==> config.mk <==
export PLATFORM = asap7
export DESIGN_NAME = uart_tx
export DESIGN_NICKNAME = d
export VERILOG_FILES = /design/src/rtl/uart_pkg.sv /design/src/rtl/uart_tx_fifo.sv /design/src/rtl/uart_tx.sv
export SDC_FILE = /design/constraint.sdc
export NUM_CORES = 1
export LEC_CHECK = 0
export BUFFER_PORTS_ARGS = -buffer_cell BUFx3_ASAP7_75t_R
export CAP_MARGIN = 20
export CORE_UTILIZATION = 32
export CORNER = BC
export CTS_BUF_LIST = BUFx8_ASAP7_75t_R
export DETAILED_ROUTE_END_ITERATION = 8
export PLACE_DENSITY = 0.58
export SYNTH_ARGS = -nofsm -noshare
export SYNTH_HDL_FRONTEND = slang
export SYNTH_HIERARCHICAL = 1
export SYNTH_MINIMUM_KEEP_SIZE = 0
export SYNTH_SLANG_ARGS = --single-unit
export TNS_END_PERCENT = 50
==> constraint.sdc <==
# times in ps, capacitances in fF
create_clock -name clk -period 410 [get_ports clk]
set_input_delay 61.5 -clock clk [delete_from_list [all_inputs] [get_ports clk]]
set_output_delay 61.5 -clock clk [all_outputs]
set_load 2 [all_outputs]
==> src/rtl/uart_pkg.sv <==
// Shared UART definitions: FSM state encoding, frame length and default bit period.
// Frame layout depends on UART_TX_PARITY_EN (even parity bit between data and stop).
package uart_pkg;

    localparam int CLKS_PER_BIT_DEFAULT = 144;
    localparam int DATA_BITS            = 8;

    localparam logic [2:0] ST_IDLE   = 3'd0;
    localparam logic [2:0] ST_START  = 3'd1;
    localparam logic [2:0] ST_DATA   = 3'd2;
    localparam logic [2:0] ST_STOP   = 3'd3;
    localparam logic [2:0] ST_PARITY = 3'd4;

`ifdef UART_TX_PARITY_EN
    localparam int FRAME_BITS = 11;
    typedef enum logic [2:0] {
        IDLE   = ST_IDLE,
        START  = ST_START,
        DATA   = ST_DATA,
        STOP   = ST_STOP,
        PARITY = ST_PARITY
    } state_t;
`else
    localparam int FRAME_BITS = 10;
    typedef enum logic [2:0] {
        IDLE  = ST_IDLE,
        START = ST_START,
        DATA  = ST_DATA,
        STOP  = ST_STOP
    } state_t;
`endif

endpackage

==> src/rtl/uart_tx_fifo.sv <==
// Synchronous byte FIFO between the CPU side and the transmitter; simultaneous
// push and pop keep the count unchanged. Storage is not reset, only pointers/count.
module uart_tx_fifo
    import uart_pkg::*;
#(
    parameter int FIFO_DEPTH = 4
) (
    input  logic                          clk,
    input  logic                          reset,
    input  logic [DATA_BITS-1:0]          in,
    input  logic                          write,
    input  logic                          pop,
    output logic [DATA_BITS-1:0]          out,
    output logic                          empty,
    output logic                          full,
    output logic [$clog2(FIFO_DEPTH):0]   count
);

    localparam int PW = $clog2(FIFO_DEPTH);

    logic [DATA_BITS-1:0] mem [FIFO_DEPTH];
    logic [PW-1:0]        wr_ptr;
    logic [PW-1:0]        rd_ptr;
    logic                 push;
    logic                 pull;

    assign empty = (count == '0);
    assign full  = (count == (PW+1)'(FIFO_DEPTH));
    assign push  = write & ~full;
    assign pull  = pop & ~empty;
    assign out   = mem[rd_ptr];

    // Pointers wrap naturally because the depth is a power of two.
    always_ff @(posedge clk) begin
        if (reset) begin
            wr_ptr <= '0;
            rd_ptr <= '0;
            count  <= '0;
        end else begin
            if (push)
                wr_ptr <= wr_ptr + 1'b1;
            if (pull)
                rd_ptr <= rd_ptr + 1'b1;
            if (push && !pull)
                count <= count + 1'b1;
            else if (!push && pull)
                count <= count - 1'b1;
        end
    end

    always_ff @(posedge clk) begin
        if (push)
            mem[wr_ptr] <= in;
    end

endmodule

==> src/rtl/uart_tx.sv <==
// 8N1 serial transmitter with input FIFO; frames are sent back-to-back.
// Define UART_TX_PARITY_EN to insert an even-parity bit before the stop bit.
module uart_tx
    import uart_pkg::*;
#(
    parameter int CLKS_PER_BIT = CLKS_PER_BIT_DEFAULT,
    parameter int FIFO_DEPTH   = 4
) (
    input  logic       clk,
    input  logic       reset,
    input  logic [7:0] in,
    input  logic       write,
    output logic       ready,
    output logic       tx,
    output logic       busy,
    output logic       done
);

    localparam int             BW        = $clog2(CLKS_PER_BIT);
    localparam logic [BW-1:0]  BAUD_LAST = BW'(CLKS_PER_BIT - 1);

    state_t                     state;
    state_t                     state_next;
    logic [BW-1:0]              baud;
    logic [3:0]                 bit_cnt;
    logic [7:0]                 shifter;
    logic [7:0]                 shifter_next;
    logic                       tick;
    logic                       load;
    logic                       tx_next;
    logic [7:0]                 fifo_out;
    logic                       fifo_empty;
    logic                       fifo_full;
    logic [$clog2(FIFO_DEPTH):0] fifo_count;
`ifdef UART_TX_PARITY_EN
    logic                       parity;
    logic                       parity_next;
`endif

    uart_tx_fifo #(.FIFO_DEPTH(FIFO_DEPTH)) u_fifo (
        .clk   (clk),
        .reset (reset),
        .in    (in),
        .write (write),
        .pop   (load),
        .out   (fifo_out),
        .empty (fifo_empty),
        .full  (fifo_full),
        .count (fifo_count)
    );

    assign ready = ~fifo_full;
    assign busy  = (state != IDLE) | (fifo_count != '0);
    assign tick  = (baud == BAUD_LAST);
    assign done  = (state == STOP) & tick;

    always_comb begin
        state_next = state;
        load       = 1'b0;
        case (state)
            IDLE: begin
                if (!fifo_empty) begin
                    load       = 1'b1;
                    state_next = START;
                end
            end
            START: if (tick) state_next = DATA;
            DATA: begin
                if (tick && bit_cnt == 4'd7) begin
`ifdef UART_TX_PARITY_EN
                    state_next = PARITY;
`else
                    state_next = STOP;
`endif
                end
            end
`ifdef UART_TX_PARITY_EN
            PARITY: if (tick) state_next = STOP;
`endif
            STOP: begin
                // Pop on the final stop clock so the next start bit follows with no gap.
                if (tick) begin
                    if (!fifo_empty) begin
                        load       = 1'b1;
                        state_next = START;
                    end else begin
                        state_next = IDLE;
                    end
                end
            end
            default: state_next = IDLE;
        endcase

        if (load)
            shifter_next = fifo_out;
        else if (state == DATA && tick)
            shifter_next = {1'b0, shifter[7:1]};
        else
            shifter_next = shifter;
`ifdef UART_TX_PARITY_EN
        parity_next = load ? ^fifo_out : parity;
`endif

        // tx is registered, so it is derived from the upcoming state and shifter.
        case (state_next)
            START:   tx_next = 1'b0;
            DATA:    tx_next = shifter_next[0];
`ifdef UART_TX_PARITY_EN
            PARITY:  tx_next = parity_next;
`endif
            default: tx_next = 1'b1;
        endcase
    end

    always_ff @(posedge clk) begin
        if (reset) begin
            state   <= IDLE;
            baud    <= '0;
            bit_cnt <= '0;
            tx      <= 1'b1;
        end else begin
            state <= state_next;
            tx    <= tx_next;
            if (load || state == IDLE || tick)
                baud <= '0;
            else
                baud <= baud + 1'b1;
            if (load)
                bit_cnt <= '0;
            else if (state == DATA && tick)
                bit_cnt <= bit_cnt + 1'b1;
        end
    end

    always_ff @(posedge clk) begin
        shifter <= shifter_next;
`ifdef UART_TX_PARITY_EN
        parity  <= parity_next;
`endif
    end

endmodule

Yosys cells after proc, flatten, opt, wreduce, memory -nomap -nowiden --
Memories as Yosys holds them, arrays and structs flattened. A register that Yosys moved wholly into a read port is not among the register bits. Index checks and enable logic that the tools add are counted.
Word-level totals: bits in registers 31, memory bits (writable) 32, bits of input ports 11, output and inout port bits 4, memories 1
Operators by class: add/sub/neg operators 6, equal/unequal tests 8, mux-type cells 18, bitwise gates (word level) 6, reductions and logical operators 16
Memories:
- u_fifo.mem | words 4, bits a word 8, rd ports 1, clocked after Yosys merged registers in 1, write ports 1, line uart_tx_fifo.sv:21 | logic [DATA_BITS-1:0] mem [FIFO_DEPTH];
Operators with widths (number):
- $mux W3 | 6
- $mux W8 | 2
- $pmux W3 S4 | 1
- $eq A3 B2 Y1 const B | 3
- $add A8 B1 Y8 const B | 1
- $eq A8 B8 Y1 const B | 1
- $eq A3 B1 Y1 const B | 2
- $logic_not A3 Y1 | 2
- $reduce_bool A3 Y1 | 2
- $mux W1 | 5
- $add A2 B1 Y2 const B | 2
- $add A4 B1 Y4 const B | 1
- $eq A4 B3 Y1 const B | 1
- $logic_and A1 B1 Y1 | 4
- $mux W2 | 2
- $pmux W1 S2 | 2
- $reduce_bool A2 Y1 | 2
- $reduce_or A2 Y1 | 2
- $add A3 B1 Y3 const B | 1
- $and A1 B1 Y1 | 3
- $eq A3 B3 Y1 const B | 1
- $sub A3 B1 Y3 const B | 1
- $logic_not A1 Y1 | 2
- $logic_or A1 B1 Y1 | 2
- 2 further kinds | 3

Depth between registers and ports, before layout --
Gate-level depths: netlist of the first run.
depth after elaboration 8, mapped depth 10, depth with buffers taken out 8

Modules after synthesis --
Netlist of the first run, hierarchy kept.
By module, submodules not included:
- uart_tx_fifo | instances 1, cells an instance 229, area an instance 28.825 sq um, seq. area each 11.956 sq um
- uart_tx | instances 1, cells an instance 116, area an instance 15.353 sq um, seq. area each 6.707 sq um

Least setup slack after synthesis of the first run --
OpenSTA, ideal clock, no wires.
path kind flip-flop to flip-flop, from register baud[0], to register (tool-made name), arrival 246.0 ps, slack 148.9 ps, cell stages (with the launch flop) 10, cell sequence DFFHQNx1 -> OR4x2 -> OR5x1 -> AO21x1 -> BUFx2 -> INVx2 -> INVx1 -> OR3x2 -> XOR2x1 -> AND2x4
RTL lines:
- from (decl) | line uart_tx.sv:24 | logic [BW-1:0] baud;
- from (signal assigned) | line uart_tx.sv:127 | baud <= baud + 1'b1;

Worst setup path after layout of the first run --
from register baud[0], to register u_fifo.rd_ptr[1]
On the way: cells in the longest elaborated chain, start to end 4
RTL lines:
- $eq A8 B8 Y1 | line uart_tx.sv:54 | assign tick = (baud == BAUD_LAST);
- $mux W1 | line uart_tx.sv:82 | if (tick) begin
- $pmux W1 S2 | line uart_tx.sv:60 | case (state)
- named net load | line uart_tx.sv:29 | logic load;
- $and A1 B1 Y1 | line uart_tx_fifo.sv:30 | assign pull = pop & ~empty;
- to (signal assigned) | line uart_tx_fifo.sv:43 | rd_ptr <= rd_ptr + 1'b1;
- to (decl) | line uart_tx_fifo.sv:23 | logic [PW-1:0] rd_ptr;
The timed path passes the listed nets, and every way through them passes these cells. A chain may end at the register's enable or synchronous reset.

==> results of run 1 <==
## metrics by stage
stage / cell area [µm²] / hold slack, ps / instances / util [%] / worst slack (ps)
CTS: 48.33 / 34.12 / 445 / 35.53 / 130.2
global placement: 46.16 / 37.51 / 430 / 33.93 / 136.7
detailed placement: 46.16 / 37.74 / 430 / 33.93 / 130.4
finish: 48.33 / 34.15 / 445 / 35.53 / 129.0
global route: 48.33 / 34.61 / 445 / 35.53 / 122.6
floorplan: 44.18 / 36.59 / 345 / - / 148.9
## kinds of logic (layout without fill, tap and decap cells)
family / count (synthesis) / count (layout)
DFF: 64 / 64
buffers and inverters: 65 / 79
AOI/OAI and AO/OA: 88 / 88
and+or+nand+nor: 120 / 120
xor gates and xnor gates: 8 / 8
## cells in the mapped netlist (all sizes together)
cell type	n
AND2	9
AND3	29
AO21	36
AO211	1
AO221	6
AOI21	4
AOI22	2
BUF	16
DFFHQN	64
INV	49
NAND2	35
NOR2	21
OA21	19
OA211	12
OA33	1
OAI21	7
OR2	9
OR3	11
OR4	4
OR5	2
XNOR2	5
XOR2	3
## state kept, by name, indices dropped and copies added (netlist names), named ones only
| name | count |
|---|---|
| bit_cnt | 4 |
| baud | 8 |
| shifter | 8 |
| tx | 1 |
| u_fifo/rd_ptr | 2 |
| u_fifo/mem | 32 |
| u_fifo/count | 3 |
| u_fifo/wr_ptr | 2 |
| state | 2 |
## metal layers
| metal | wire length, µm | share of wire, % |
|---|---|---|
| M2 | 323 | 46 |
| M3 | 319 | 46 |
| M4 | 34 | 4.9 |
| M5 | 19 | 2.7 |
| M6 | 0 | 0 |
| M7 | 0 | 0 |
## where the power goes
| group | switching [mW] | internal (mW) | leakage (nW) |
|---|---|---|---|
| logic | 0.0824 | 0.109 | 17.0 |
| clock network | 0.0887 | 0.124 | 1.82 |
| registers | 0.0413 | 0.343 | 9.88 |
## worst max-delay path: cells and delay by family (launching register included)
kind	cells	cell delay [ps]
simple gates	4	126
buf+inv	2	48
xor+xnor	1	20
flops	1	48
compound gates	1	34
## how the worst min path moves through the flow
stage                                  end  cells past startpoint
final                     u_fifo/wr_ptr[1]                      2
after global routing      u_fifo/wr_ptr[1]                      2
after CTS                 u_fifo/wr_ptr[1]                      2
after detailed placement  u_fifo/mem[1][3]                      1
after global placement    u_fifo/mem[1][3]                      1
after floorplan           u_fifo/mem[1][3]                      1
## layout make-up
type,instances,share of cell area [%]
clock inverter,4,0.5128
tap,86,5.189
sequential,64,38.61
timing repair buffer,15,2.715
inverter,49,4.495
clock buffer,11,3.982
multi-input combinational,216,44.49
==> results.yml, run 1 <==
setup_path:
  reg2regPathDepth: 8
  ff2ff_setup_slack_ps: 129
  worst_r2r_startpoint: "baud[0]"
  critical_path_peak_fanout: 14
  crit_path_start: "baud[0]"
  critPathLaunchType: "flip-flop"
  cp_slowest_stage_delay_ps: 48
  timing.critical_path.to: "u_fifo/rd_ptr[1]"
  crit_type: "reg -> reg"
  cp.required_ps: 446
  critical_path.cell_chain: "OR4x2 -> OR5x1 -> AO21x1 -> INVx2 -> INVx1 -> OR3x2 -> XOR2x1 -> AND2x4"
  critical_path_arrival_ps: 317
  timing.rr.end: "u_fifo/rd_ptr[1]"
  cp_slowest_cell: "DFFHQNx1"
  worst_setup_path_end_kind: "flip-flop"
synthesis:
  synth_area_um2: 44.18
  synth_cell_type_count: 34
  synth_top_area_share_pct: 42.24
  post_synth_and_or_nand_nor_area_fraction_pct: 24.62
  synth-compound-area-share_pct: 21.12
  synth_comb_area_leader: "simple AND/OR/NAND/NOR gates"
  post_synth_fa_ha_maj_area_fraction_pct: 0
  synth-xor-area-share_pct: 2.937
  synth.yosys.seq_area_share_pct: 42.24
  synth.ff_latch_count: 64
  yosys.area.top_type: "DFFHQNx1"
  yosys_warnings: 33
  net_count_after_synthesis: 356
  syn_avg_cell_area_um2: 0.1280
  synth_cells: 345
  most_area_consuming_cells_after_synthesis: "DFFHQNx1, AO21x1, NAND2x1, AND3x1, INVx1"
layout:
  area.growth.synth_to_final_pct: 9.407
  layout.area.seq_um2: 18.66
  total_area_of_multi_input_combinational_cells_um2: 21.51
  most-common-layout-cells: "DFFHQNx1, INVx1, AO21x1"
  num-fill-cells: 665
  drive_above_1_share_pct: 26.74
  antenna_cells_inserted: 0
  layout_commonest_cell: "DFFHQNx1"
  final_nets: 366
global_routing:
  grt_first_pass_wirelength_um: 1179
  overflow: 0
  grt_use_total_pct: 4.781
  global_route.usage.m4_pct: 1.665
  grt_max_degree: 33
  number_of_global_route_vias_before_repair: 2597
  groute.layer.m2.usage_pct: 11.43
  gr-usage-m3_pct: 8.598
  grt_busiest_layer: "M2"
die:
  fp.coreArea_um2: 136.0
  design.die.area_um2: 189.0
  die_w_um: 13.75
  top_level_ports: 15
  std_cell_rows: 43
  die_h_um: 13.75
  initial_cell_density_of_the_core_pct: 32.47
sta:
  timing_worst_slew_pin_value_ps: 112.2
  maxSlewHeadroom_pct: 64.94
  report.final.setup_viol: 0
  timing_max_transition_violations_final: 0
  fin_worst_skew_ps: 2.219
  maximum_clock_rate_mhz: 3558
  min_period_ps: 281.0
  fin_crit_sh_pct: 68.54
  fin_tns_setup_ps: 0
  rsz0062_at_grt: "no"
  final-hold-violation-count: 0
cts:
  cts_inserted_buffers: 9
  clock_tree_from_tritoncts: "done"
  cts_root_buf: "BUFx8"
  postCtsHoldBufs: 0
  post_cts_clock_slew_at_the_launch_and_capture_registers_of_the_worst_setup_and_hold_paths_ps: 11
  clock_tree.htree_level_count: 3
  clkLatencyLatePin_ps: 40
  postCtsSetupRepairBufs: 0
  cts.path.max_buffers: 2
  clock-sinks: 64
  ctsResizeCount: 0
pwr:
  p_per_area_nw_per_um2: 16310
  total_power_after_layout_mw: 0.7885
  leakagePower_nw: 28.75
  max-vdd-ir-drop_mv: 3.736
routing:
  drc: 0
  ant_nets: 0
  routed-via-count: 2758
  drt-initial-drc-count: 33
  first_pass_iters: 4
  routed_wire_per_std_cell_um: 1.564
  detail_route.vias_per_cell: 6.198
  wl_um: 696
place:
  place.gp.congestion: 0.5360
  place_hpwl_um: 479.5
  port_buffers: 14
worst_hold_path:
  min_from: "reset"
  timing.hold.worst.class: "in -> reg"
outcome:
  status: "finished clean"
flow_run:
  drv.max_cap_violation_count: 0
No activity file was read; power rests on OpenSTA's default activity.
==> run 2, diff against run 1 <==
==> constraint.sdc (replaced) <==
# times in ps, capacitances in fF
create_clock -name clk -period 261 [get_ports clk]
set_input_delay 39.15 -clock clk [delete_from_list [all_inputs] [get_ports clk]]
set_output_delay 39.15 -clock clk [all_outputs]
set_load 2 [all_outputs]
==> run 2 against run 1 <==
Register-to-register slack lost 110 ps. Combinational power is 63% higher. Cell count is 2.0% higher. Clock skew is essentially flat. Design area rose by 1.4%. Die area did not move. Clock power increased by 49%. Utilization grew 0.49 points. Total power is 56% higher.
==> results.yml, run 2 (same netlist as run 1, synthesis figures left out) <==
outcome:
  status: "finished clean"
routing:
  drt-initial-drc-count: 78
  routed_wire_per_std_cell_um: 1.548
  detail_route.vias_per_cell: 6.119
  ant_nets: 0
  wl_um: 703
  drc: 0
  first_pass_iters: 4
  routed-via-count: 2778
setup_path:
  critical_path_arrival_ps: 277
  critical_path_peak_fanout: 14
  worst_setup_path_end_kind: "flip-flop"
  cp.required_ps: 297
  crit_type: "reg -> reg"
  critPathLaunchType: "flip-flop"
cts:
  cts_root_buf: "BUFx8"
  clock_tree.htree_level_count: 3
  cts.path.max_buffers: 2
  post_cts_clock_slew_at_the_launch_and_capture_registers_of_the_worst_setup_and_hold_paths_ps: 11
  ctsResizeCount: 0
  postCtsHoldBufs: 0
  clkLatencyLatePin_ps: 40
  clock-sinks: 64
  clock_tree_from_tritoncts: "done"
  cts_inserted_buffers: 9
  postCtsSetupRepairBufs: 0
layout:
  largest_register_ff_count: 32
  area.growth.synth_to_final_pct: 10.93
  final_nets: 375
  antenna_cells_inserted: 0
  drive_above_1_share_pct: 28.53
  largestRegisters: "u_fifo/mem x32, baud x8, shifter x8"
  most-common-layout-cells: "DFFHQNx1, INVx1, AO21x1"
  num-fill-cells: 667
  layout_commonest_cell: "DFFHQNx1"
  regMostFlops: "u_fifo/mem"
place:
  place.gp.congestion: 0.5236
  place_hpwl_um: 488.4
  port_buffers: 14
die:
  initial_cell_density_of_the_core_pct: 32.47
  die_w_um: 13.75
  std_cell_rows: 43
  fp.coreArea_um2: 136.0
  design.die.area_um2: 189.0
  top_level_ports: 15
  die_h_um: 13.75
sta:
  fin_worst_skew_ps: 2.215
  fin_tns_setup_ps: 0
  rsz0062_at_grt: "no"
  timing_max_transition_violations_final: 0
  maximum_clock_rate_mhz: 4149
  timing_worst_slew_pin_value_ps: 110.9
  min_period_ps: 241.0
  fin_crit_sh_pct: 92.34
  maxSlewHeadroom_pct: 65.34
  report.final.setup_viol: 0
  final-hold-violation-count: 0
global_routing:
  grt_max_degree: 29
  grt_first_pass_wirelength_um: 1179
  global_route.usage.m4_pct: 1.831
  gr-usage-m3_pct: 9.222
  groute.layer.m2.usage_pct: 10.84
  number_of_global_route_vias_before_repair: 2629
  overflow: 0
  grt_busiest_layer: "M2"
  grt_use_total_pct: 4.832
worst_hold_path:
  timing.hold.worst.class: "in -> reg"
flow_run:
  drv.max_cap_violation_count: 0
pwr:
  leakagePower_nw: 29.84
  max-vdd-ir-drop_mv: 5.280
  p_per_area_nw_per_um2: 25040
  total_power_after_layout_mw: 1.227
## run 2: worst max-delay path, stage by stage (launching register included)
cell	delay (ps)
DFFHQNx1	46
OR4x2	35
OR5x1	35
AO21x1	23
INVx3	17
INVx1	15
OR3x2	30
XOR2x1	20
AND2x4	15
## run 2: path summary, 6_finish.rpt
kind	start	endpoint	slack (ps)	cells after the start
setup reg to reg	baud[1]	u_fifo/rd_ptr[1]	20	8
setup / recovery	baud[1]	u_fifo/rd_ptr[1]	20	8
hold reg to reg	u_fifo/mem[1][3]	u_fifo/mem[1][3]	38	1
hold / removal	reset	u_fifo/wr_ptr[1]	12	2
## run 2: power by group
group          switching, mW  internal (mW)  total, mW
Sequential            0.0595          0.539      0.598
Clock                  0.138          0.179      0.317
Combinational          0.137          0.175      0.312
Total                  0.334          0.893       1.23
## run 2: metrics by stage
stage                     setup WS (ps)  area [µm²]  instances  hold WS [ps]  util (%)
final                             20.00       49.00        454         12.09     36.02
after global placement            22.82       46.96        439         37.58     34.52
after global routing              13.57       49.00        454         11.62     36.02
after detailed placement          21.05       46.96        439         37.80     34.52
after CTS                         20.07       49.00        454         10.83     36.02
after floorplan                   4.434       44.19        345         33.88         -
## run 2: cell type report
type	instances	area (µm²)	area share (%)
clock inverters	5	0.2916	0.5951
inverters	49	2.187	4.463
clock buffers	10	1.750	3.570
flip-flops and latches	64	18.66	38.08
multi-input cells	216	21.51	43.89
repair buffers	24	2.100	4.284
well taps	86	2.508	5.118
## run 2: routing by layer
layer	wire length (µm)	share of wire, %
M5	16	2.3
M6	0	0
M4	47	6.7
M3	343	49
M2	296	42
M7	0	0
==> run 3, diff against run 2 <==
--- a/config.mk
+++ b/config.mk
@@ -5,13 +5,15 @@
 export SDC_FILE = /design/constraint.sdc
 export NUM_CORES = 1
 export LEC_CHECK = 0
-export BUFFER_PORTS_ARGS = -buffer_cell BUFx3_ASAP7_75t_R
 export CAP_MARGIN = 20
 export CORE_UTILIZATION = 32
 export CORNER = BC
 export CTS_BUF_LIST = BUFx8_ASAP7_75t_R
 export DETAILED_ROUTE_END_ITERATION = 8
-export PLACE_DENSITY = 0.58
+export DONT_BUFFER_PORTS = 1
+export HOLD_SLACK_MARGIN = 8.0
+export PLACE_DENSITY = 0.57
+export SLEW_MARGIN = 20
 export SYNTH_ARGS = -nofsm -noshare
 export SYNTH_HDL_FRONTEND = slang
 export SYNTH_HIERARCHICAL = 1
==> run 3 against run 2 <==
Hold slack better by 1.4 ps. Combinational power is 2% lower. First-iteration DRC count down 10%. Total power is 1.8% higher. Cell count decreased by 0.22%.
==> results.yml, run 3 (same netlist as run 1, synthesis figures left out) <==
die:
  design.die.area_um2: 189.0
  std_cell_rows: 43
  fp.coreArea_um2: 136.0
  die_w_um: 13.75
  die_h_um: 13.75
  top_level_ports: 15
  initial_cell_density_of_the_core_pct: 32.47
sta:
  fin_tns_setup_ps: 0
  maximum_clock_rate_mhz: 4116
  holdWs_ps: 13.46
  maxSlewHeadroom_pct: 65.41
  fin_worst_skew_ps: 2.585
  fin_crit_sh_pct: 93.10
  report.final.setup_viol: 0
  finalWorstSetupSlack_ps: 18.02
  timing_max_transition_violations_final: 0
  min_period_ps: 243.0
  rsz0062_at_grt: "no"
  final-hold-violation-count: 0
  timing_worst_slew_pin_value_ps: 110.7
cts:
  cts_inserted_buffers: 9
  cts_root_buf: "BUFx8"
  clkLatencyLatePin_ps: 40
  cts.path.max_buffers: 2
  ctsResizeCount: 0
  clock_tree.htree_level_count: 3
  clock-sinks: 64
  clock_tree_from_tritoncts: "done"
  post_cts_clock_slew_at_the_launch_and_capture_registers_of_the_worst_setup_and_hold_paths_ps: 12
layout:
  most-common-layout-cells: "DFFHQNx1, INVx1, AO21x1"
  final_nets: 373
  final_core_util_pct: 35.93
  area.growth.synth_to_final_pct: 10.66
  regMostFlops: "u_fifo/mem"
  drive_above_1_share_pct: 28.61
  non_filler_instance_count_after_layout: 453
  largest_register_ff_count: 32
  antenna_cells_inserted: 0
  largestRegisters: "u_fifo/mem x32, baud x8, shifter x8"
  num-fill-cells: 654
  layout_commonest_cell: "DFFHQNx1"
  finish.instance_area_um2: 48.89
setup_path:
  critPathLaunchType: "flip-flop"
  worst_setup_path_end_kind: "flip-flop"
  cp_slowest_stage_delay_ps: 46
  critical_path.cell_chain: "OR4x2 -> OR5x1 -> AO21x1 -> INVx3 -> INVx1 -> OR3x2 -> XOR2x1 -> AND2x4"
  critical_path_peak_fanout: 14
  crit_type: "reg -> reg"
  critical_path_arrival_ps: 279
  cp.required_ps: 297
  cp_slowest_cell: "DFFHQNx1"
global_routing:
  overflow: 0
  grt_max_degree: 29
  number_of_global_route_vias_before_repair: 2564
  grt_use_total_pct: 4.848
  grt_first_pass_wirelength_um: 1190
routing:
  drc: 0
  ant_nets: 0
  routed_wire_per_std_cell_um: 1.592
  routed-via-count: 2781
  detail_route.vias_per_cell: 6.139
  drt-initial-drc-count: 70
  wl_um: 721
  first_pass_iters: 4
place:
  detailedPlace.worstSlack_ps: 19.54
  port_buffers: 0
  place_inst: 425
  place_hpwl_um: 488.8
  placedInstanceArea_um2: 45.74
  place.gp.congestion: 0.5250
pwr:
  p_per_area_nw_per_um2: 25560
  leakagePower_nw: 29.51
  max-vdd-ir-drop_mv: 6.030
  total_power_after_layout_mw: 1.249
outcome:
  status: "finished clean"
flow_run:
  drv.max_cap_violation_count: 0
worst_hold_path:
  timing.hold.worst.class: "in -> reg"
## run 3: routing by layer
| layer | track usage [%] | vias up | wire length [µm] |
|---|---|---|---|
| M7 | 0 | - | 0 |
| M6 | 0 | 0 | 0 |
| M5 | 1.456 | 0 | 16 |
| M4 | 2.123 | 16 | 54 |
| M3 | 9.046 | 97 | 342 |
| M2 | 11.13 | 1490 | 308 |
| M1 | - | 1178 | - |
## run 3: power breakdown
| group | total [mW] | switching, mW | internal, mW | leakage (nW) |
|---|---|---|---|---|
| logic | 0.306 | 0.135 | 0.171 | 17.7 |
| registers | 0.598 | 0.0593 | 0.538 | 9.88 |
| clock network | 0.346 | 0.159 | 0.187 | 1.91 |
## run 3: timing repair
item                      4_1_cts  5_1_grt
hold buffers                   10        2
setup buffers                   0        0
hold endpoints to repair       30        2
## run 3: final timing paths
kind / start / end / slack [ps] / depth (start not counted)
worst max-delay path: baud[1] / flip-flop / 18 / 8
worst min-delay path: reset / bit_cnt[2] / 13 / 2
worst max register to register: baud[1] / flip-flop / 18 / 8
worst min register to register: u_fifo/mem[1][3] / u_fifo/mem[1][3] / 38 / 1
## run 3: worst max-delay path, delay by kind of cell, from the launching register on
family,cells,cell delay [ps]
simple gates,4,116
flops,1,46
buf+inv,2,32
compound gates,1,24
xor+xnor,1,19
## run 3: cell type report
class / count / area [µm²] / share of cell area, %
multi-input combinational: 216 / 21.51 / 43.99
sequential: 64 / 18.66 / 38.17
tap: 86 / 2.508 / 5.130
inverter: 49 / 2.187 / 4.474
clock buffer: 10 / 1.750 / 3.579
timing repair buffer: 22 / 1.750 / 3.579
clock inverter: 6 / 0.5249 / 1.074
